## config.mk

```make
export PLATFORM = asap7
export DESIGN_NAME = frame_tx_ctrl_flat
export DESIGN_NICKNAME = d
export VERILOG_FILES = /design/src/rtl/frame_tx_ctrl_pkg.sv /design/src/rtl/frame_tx_ctrl_if.sv /design/src/rtl/frame_tx_ctrl_hdr_gen.sv /design/src/rtl/frame_tx_ctrl.sv /design/src/flat_wrapper.sv
export SDC_FILE = /design/constraint.sdc
export NUM_CORES = 1
export LEC_CHECK = 0
export BUFFER_PORTS_ARGS = -buffer_cell BUFx2_ASAP7_75t_R
export CAP_MARGIN = 20
export CORE_MARGIN = 1
export CORE_UTILIZATION = 40
export CORNER = BC
export DETAILED_ROUTE_END_ITERATION = 7
export GPL_ROUTABILITY_DRIVEN = 1
export GPL_TIMING_DRIVEN = 0
export PLACE_DENSITY = 0.59
export SETUP_SLACK_MARGIN = 5.0
export SLEW_MARGIN = 20
export SYNTH_ARGS = -nofsm -noshare
export SYNTH_HDL_FRONTEND = slang
export SYNTH_SLANG_ARGS = --single-unit
```

## constraint.sdc

```tcl
# times in ps, capacitances in fF
create_clock -name clk -period 270 [get_ports clk]
set_clock_uncertainty 15 [all_clocks]
set_input_delay 40.5 -clock clk [delete_from_list [all_inputs] [get_ports clk]]
set_output_delay 40.5 -clock clk [all_outputs]
set_load 5 [all_outputs]
```

## src/rtl/frame_tx_ctrl_pkg.sv

```systemverilog
// Shared types and header helper for the frame transmit controller.
// Optional checksum trailer is enabled with the FRAME_TX_CSUM_EN macro.
package frame_pkg;

  typedef logic [7:0] byte_t;

  typedef enum logic [2:0] {
    IDLE = 3'd0,
    HDR  = 3'd1,
    BODY = 3'd2,
    CSUM = 3'd3,
    DONE = 3'd4
  } state_t;

  localparam int HDR_LEN = 5;

  // Header layout: magic, width (big-endian), height (big-endian).
  function automatic byte_t hdr_byte(input logic [2:0] idx, input logic [15:0] w,
                                     input logic [15:0] h, input byte_t magic);
    byte_t b;
    case (idx)
      3'd0:    b = magic;
      3'd1:    b = w[15:8];
      3'd2:    b = w[7:0];
      3'd3:    b = h[15:8];
      3'd4:    b = h[7:0];
      default: b = 8'h00;
    endcase
    return b;
  endfunction

endpackage

```

## src/rtl/frame_tx_ctrl_if.sv

```systemverilog
// Byte-stream handshake bundle used on both sides of frame_tx_ctrl.
interface axis_if;
  import frame_pkg::*;

  // A byte moves only when vld & rdy are both high at the clock edge; while
  // vld is high and rdy low the source must hold data stable.
  logic  vld;
  logic  rdy;
  byte_t data;

  modport master (output vld, output data, input rdy);
  modport slave  (input vld, input data, output rdy);
endinterface

```

## src/rtl/frame_tx_ctrl_hdr_gen.sv

```systemverilog
// Header byte sequencer: index register, header mux and last-byte flag.
module frame_hdr_gen
  import frame_pkg::*;
#(
  parameter int    WIDTH     = 640,
  parameter int    HEIGHT    = 480,
  parameter byte_t HDR_MAGIC = 8'hA5
) (
  input  logic  clk,
  input  logic  rst_n,
  input  logic  clr_i,
  input  logic  adv_i,
  output byte_t data_o,
  output logic  last_o
);

  logic [2:0] hdr_idx_q;
  logic [2:0] hdr_idx_d;

  always_comb begin
    hdr_idx_d = hdr_idx_q;
    if (clr_i)
      hdr_idx_d = 3'd0;
    else if (adv_i)
      hdr_idx_d = hdr_idx_q + 3'd1;
  end

  always_ff @(posedge clk or negedge rst_n) begin
    if (!rst_n)
      hdr_idx_q <= 3'd0;
    else
      hdr_idx_q <= hdr_idx_d;
  end

  assign data_o = hdr_byte(hdr_idx_q, 16'(WIDTH), 16'(HEIGHT), HDR_MAGIC);
  assign last_o = (hdr_idx_q == 3'(HDR_LEN - 1));

endmodule

```

## src/rtl/frame_tx_ctrl.sv

```systemverilog
// Frame sequencer: header, then exactly WIDTH*HEIGHT*3 gated body bytes, then done.
// Define FRAME_TX_CSUM_EN to append an XOR checksum byte after the body.
module frame_tx_ctrl
  import frame_pkg::*;
#(
  parameter int    WIDTH     = 640,
  parameter int    HEIGHT    = 480,
  parameter byte_t HDR_MAGIC = 8'hA5
) (
  input  logic   clk,
  input  logic   rst_n,
  input  logic   start,
  input  logic   abort,
  axis_if.slave  axis_i,
  axis_if.master axis_o,
  output logic   busy,
  output logic   done,
  output state_t state_o
);

  localparam longint unsigned TOTAL = 64'(WIDTH) * 64'(HEIGHT) * 64'd3;
  localparam int CNT_W = $clog2(TOTAL);
  localparam logic [CNT_W-1:0] LAST = CNT_W'(TOTAL - 64'd1);

  state_t           state_q;
  logic [CNT_W-1:0] byte_cnt_q;
  logic [CNT_W-1:0] byte_cnt_d;
  byte_t            hdr_data;
  logic             hdr_last;
  logic             ok;
  logic             hdr_clr;
  logic             hdr_adv;
`ifdef FRAME_TX_CSUM_EN
  byte_t            csum_q;
  byte_t            csum_d;
`endif

  assign ok         = axis_o.vld & axis_o.rdy;
  assign byte_cnt_d = byte_cnt_q + 1'b1;
  assign hdr_clr    = (state_q == IDLE) & start;
  assign hdr_adv    = (state_q == HDR) & ok;
`ifdef FRAME_TX_CSUM_EN
  assign csum_d     = csum_q ^ axis_i.data;
`endif

  frame_hdr_gen #(
    .WIDTH     (WIDTH),
    .HEIGHT    (HEIGHT),
    .HDR_MAGIC (HDR_MAGIC)
  ) u_hdr (
    .clk    (clk),
    .rst_n  (rst_n),
    .clr_i  (hdr_clr),
    .adv_i  (hdr_adv),
    .data_o (hdr_data),
    .last_o (hdr_last)
  );

  always_ff @(posedge clk or negedge rst_n) begin
    if (!rst_n) begin
      state_q    <= IDLE;
      byte_cnt_q <= '0;
`ifdef FRAME_TX_CSUM_EN
      csum_q     <= 8'h00;
`endif
    end else if (state_q == IDLE) begin
      // start beats a simultaneous abort here since abort only acts mid-frame
      if (start) begin
        state_q    <= HDR;
        byte_cnt_q <= '0;
`ifdef FRAME_TX_CSUM_EN
        csum_q     <= 8'h00;
`endif
      end
    end else if (abort) begin
      state_q <= IDLE;
    end else begin
      case (state_q)
        HDR: begin
          if (ok && hdr_last)
            state_q <= BODY;
        end
        BODY: begin
          if (ok) begin
            byte_cnt_q <= byte_cnt_d;
`ifdef FRAME_TX_CSUM_EN
            csum_q     <= csum_d;
            if (byte_cnt_q == LAST)
              state_q <= CSUM;
`else
            if (byte_cnt_q == LAST)
              state_q <= DONE;
`endif
          end
        end
`ifdef FRAME_TX_CSUM_EN
        CSUM: begin
          if (ok)
            state_q <= DONE;
        end
`endif
        DONE:    state_q <= IDLE;
        default: state_q <= IDLE;
      endcase
    end
  end

  // Outputs decode the state register only, except the body pass-through.
  always_comb begin
    axis_o.vld  = 1'b0;
    axis_o.data = 8'h00;
    axis_i.rdy  = 1'b0;
    case (state_q)
      HDR: begin
        axis_o.vld  = 1'b1;
        axis_o.data = hdr_data;
      end
      BODY: begin
        axis_o.vld  = axis_i.vld;
        axis_o.data = axis_i.data;
        axis_i.rdy  = axis_o.rdy;
      end
`ifdef FRAME_TX_CSUM_EN
      CSUM: begin
        axis_o.vld  = 1'b1;
        axis_o.data = csum_q;
      end
`endif
      default: ;
    endcase
  end

  assign busy    = (state_q != IDLE);
  assign done    = (state_q == DONE);
  assign state_o = state_q;

endmodule

```

## src/flat_wrapper.sv

```systemverilog
// flat-port wrapper written by rule: the top's interface ports become plain ports
module frame_tx_ctrl_flat import frame_pkg::*;
#(
  parameter int    WIDTH     = 640,
  parameter int    HEIGHT    = 480,
  parameter byte_t HDR_MAGIC = 8'hA5
)
  (clk, rst_n, start, abort, busy, done, state_o, axis_i_vld, axis_i_data, axis_i_rdy, axis_o_vld, axis_o_data, axis_o_rdy);
  axis_if axis_i_i ();
  axis_if axis_o_i ();
  input  logic clk;
  input  logic rst_n;
  input  logic start;
  input  logic abort;
  output logic busy;
  output logic done;
  output state_t state_o;
  input wire logic [$bits(axis_i_i.vld)-1:0] axis_i_vld;
  input wire logic [$bits(axis_i_i.data)-1:0] axis_i_data;
  output wire logic [$bits(axis_i_i.rdy)-1:0] axis_i_rdy;
  output wire logic [$bits(axis_o_i.vld)-1:0] axis_o_vld;
  output wire logic [$bits(axis_o_i.data)-1:0] axis_o_data;
  input wire logic [$bits(axis_o_i.rdy)-1:0] axis_o_rdy;
  assign axis_i_i.vld = axis_i_vld;
  assign axis_i_i.data = axis_i_data;
  assign axis_i_rdy = axis_i_i.rdy;
  assign axis_o_vld = axis_o_i.vld;
  assign axis_o_data = axis_o_i.data;
  assign axis_o_i.rdy = axis_o_rdy;
  frame_tx_ctrl #(.WIDTH(WIDTH), .HEIGHT(HEIGHT), .HDR_MAGIC(HDR_MAGIC)) u_core (.clk(clk), .rst_n(rst_n), .start(start), .abort(abort), .axis_i(axis_i_i), .axis_o(axis_o_i), .busy(busy), .done(done), .state_o(state_o));
endmodule
```

==> summary.md <==
| Metric | Value |
|---|---|
| Final setup viols | `0` |
| Synth async-reset ratio | `1.00` |
| Share of cells above drive strength 1 | `0.354` |
| Starting Density | `0.406` |
| Buffer and inverter count on the worst path | `3` |
| Total congestion overflow | `0` |
| CTS Buf Count | `3` |
| Pwr dens | `roughly 16000 nW/um2` |
| Critical path required time | `approximately 210 ps` |
| # fillers | `roughly 350` |
| H-tree levels | `1` |
| Synthesized area | `between 20 and 25 um2` |
| WL M2 | `188 um` |
| CTS sink cnt | `26` |
| Worst EP arrival | `about 200 ps` |
| Min Hold Slack | `around 3.8 ps` |
| Maximum root-to-sink buffer count | `2` |
| Number of global-route vias before repair | `between 1500 and 2000` |
| Max Used Layer | `M5` |
| Register bit total from synthesis | `26` |
| Routed wire length | `445 um` |
| Vias after detailed routing | `1740` |
| Critical path type | `reg -> out` |
| Setup crit end kind | `output port` |
| Slew Viols, Final | `0` |
| Reg-to-reg critical path endpoint | `u_core.byte_cnt_q[15]` |
| Headroom to the max-slew limit | `0.735` |
| Outcome | `finished clean` |
| Vert. Die Dim | `approximately 9.6 um` |
| CP Cell Sequence | `INVx1 -> AND3x1 -> BUFx3 -> AO32x1 -> BUFx2` |
| Commonest non-fill, non-tap cell in the layout | `BUFx2` |
| Pin count of the biggest net entering global routing | `27` |
| R2R cell count | `5` |
| Setup crit end | `axis_o_data[5]` |
| Final net count | `about 240` |
| Routed wl M4 | `16 um` |
| Detailed-route wire length per cell | `about 1.6 um` |
| Syn Area/Cell | `~0.14 um2` |
| WP depth | `5` |
| First-pass GRT wire length | `707 um` |
| Number of hold violations in the final report | `0` |
| Most frequent cells in the layout | `BUFx2 (36), DFFASRHQNx1 (26), TIEHIx1 (26), AND3x1 (18), INVx1 (15)` |
| Tcrit/Tclk final | `0.950` |
| Post-route DRC | `0` |
| Seq/Total Area, Yosys | `0.422` |
| Minimum clock period | `~260 ps` |
| Fmax | `between 3 and 4 GHz` |
| Crit path max-delay family | `flip-flops` |
| GR Util All Layers | `0.0603` |
| CP Max Fanout | `10` |
| Worst-skew pair later-pin latency | `approximately 37 ps` |
| Top cell type's share of synthesized area | `0.422` |
| Root Buffer | `BUFx2` |
| PortBufs | `28` |
| Gp weighted congestion | `roughly 0.52` |
| DP HPWL | `approximately 330 um` |
| TNS Setup | `0 ps` |
| Ports | `29` |
| DRT iter0 DRCs | `18` |
| HP Class | `in -> reg` |
| Flop2flop setup slack | `approximately 23 ps` |
| Worst path slowest cell | `DFFASRHQNx1` |
| Crit start category | `register` |
| Highest cell delay on the worst timing path | `62 ps` |
| Synth warnings | `1` |
| CTS tree | `built` |
| Clk slew on worst S/H paths | `approximately 32 ps` |
| # Max-Cap Violations | `0` |
| CP startpoint | `u_core.state_o[1]` |
| Fin util | `0.502` |
| Rows | `28` |
| Lkg Pwr | `approximately 14 nW` |
| Via density per instance | `around 6` |
| Area growth, synth to finish | `23.6%` |
| Worst Max-Slew Pin Slew | `84.7 ps` |
| Routed length on M3 | `around 210 um` |
| Post-route antenna net violation count | `0` |
| Unique masters post-synth | `29` |
| FF-to-FF Start | `u_core.byte_cnt_q[0]` |
| VDD IR-drop max | `roughly 3.6 mV` |
| Die ar. | `between 90 and 100 um2` |
| Post-Synthesis Cells | `~170` |
| Leading area contributor after synthesis | `DFFASRHQNx1` |
| Chip Width | `9.64 um` |
| Top post-synthesis cells by area | `DFFASRHQNx1 (42%), AND3x1 (6.7%), OR3x1 (5.2%)` |
| RSZ-0062 raised after global routing | `yes` |
| Drt pass-1 iters | `2` |
| Ys flop type | `DFFASRHQNx1` |
| Core box area | `about 58 um2` |
| Diodes inserted | `0` |
[cells in the mapped netlist, drive strengths merged (4+ instances only)]
| cell | n |
|---|---|
| NAND2 | 8 |
| AND2 | 14 |
| XOR2 | 6 |
| OR3 | 14 |
| OR4 | 8 |
| OR2 | 8 |
| AND3 | 19 |
| INV | 16 |
| AO32 | 5 |
| BUF | 9 |
| OAI21 | 9 |
| AO21 | 6 |
| DFFASRHQN | 26 |
| OR5 | 4 |
[layout make-up]
| cell class | count | area [um2] | share of cell area |
|---|---|---|---|
| buffer | 9 | 0.787 | 0.0272 |
| clock buffer | 4 | 0.394 | 0.0136 |
| inverter | 16 | 0.714 | 0.0247 |
| multi-input combinational | 116 | 12.0 | 0.415 |
| sequential | 26 | 9.86 | 0.341 |
| tap | 56 | 1.63 | 0.0565 |
| tie | 26 | 1.14 | 0.0394 |
| timing repair buffer | 32 | 2.38 | 0.0822 |
[layer usage]
| metal | up-vias | GRT usage |
|---|---|---|
| M6 | 0 | 0 |
| M7 | - | 0 |
| M1 | 680 | - |
| M3 | 54 | 0.117 |
| M4 | 32 | 0.0141 |
| M5 | 0 | 0.0194 |
| M2 | 974 | 0.144 |
[state kept, by name, indices dropped and copies added, names as in the netlist]
| register | count |
|---|---|
| u_core.u_hdr.hdr_idx_q | 3 |
| u_core.byte_cnt_q | 20 |
| u_core.state_o | 3 |
[worst min-delay path by stage]
stage | startpoint | end | cells after the start
after floorplan | rst_n | u_core.byte_cnt_q[0] | 0
final | abort | u_core.state_o[2] | 3
after global routing | abort | u_core.state_o[2] | 3
after CTS | abort | u_core.state_o[2] | 3
after detailed placement | u_core.byte_cnt_q[11] | u_core.byte_cnt_q[11] | 2
after global placement | u_core.byte_cnt_q[11] | u_core.byte_cnt_q[11] | 2
[power breakdown]
group          leakage (nW)  switching (W)  internal (W)
clock network         0.283      0.0000441     0.0000320
logic                  11.5       0.000156      0.000112
registers              2.62      0.0000173      0.000102
[timing repair]
item | 4_1_cts | 5_1_grt
hold buffers | 1 | 0
gates resized for setup | 0 | 2
endpoints found under the hold margin | 26 | 0
setup endpoints to repair | 1 | 8
setup buffers | 1 | 2
[cells by family after synthesis]
logic type                after synthesis  synth area share
DFF                                    26             0.422
other                                   1           0.00187
AOI/OAI and AO/OA                      25             0.120
and+or+nand+nor                        82             0.332
xor gates and xnor gates                9            0.0618
buffers and inverters                  25            0.0630
[worst reg2reg max path, stage by stage (launching register included)]
cell         delay, ps
DFFASRHQNx1         58
OR4x2               44
OR4x1               42
OR5x1               38
XOR2x2              26
AND2x4              13
[per-stage QoR]
step	power, W	instances	cell area, um2	setup slack (ps)
final	0.000463	285	28.9	13.5
after global routing	0.000480	285	28.9	3.90
after CTS	0.000456	283	28.7	7.41
after detailed placement	0.000376	277	28.1	28.0
after global placement	0.000377	277	28.1	26.9
after floorplan	0.000313	193	24.5	37.1
Power figures use the tool's default switching activity.
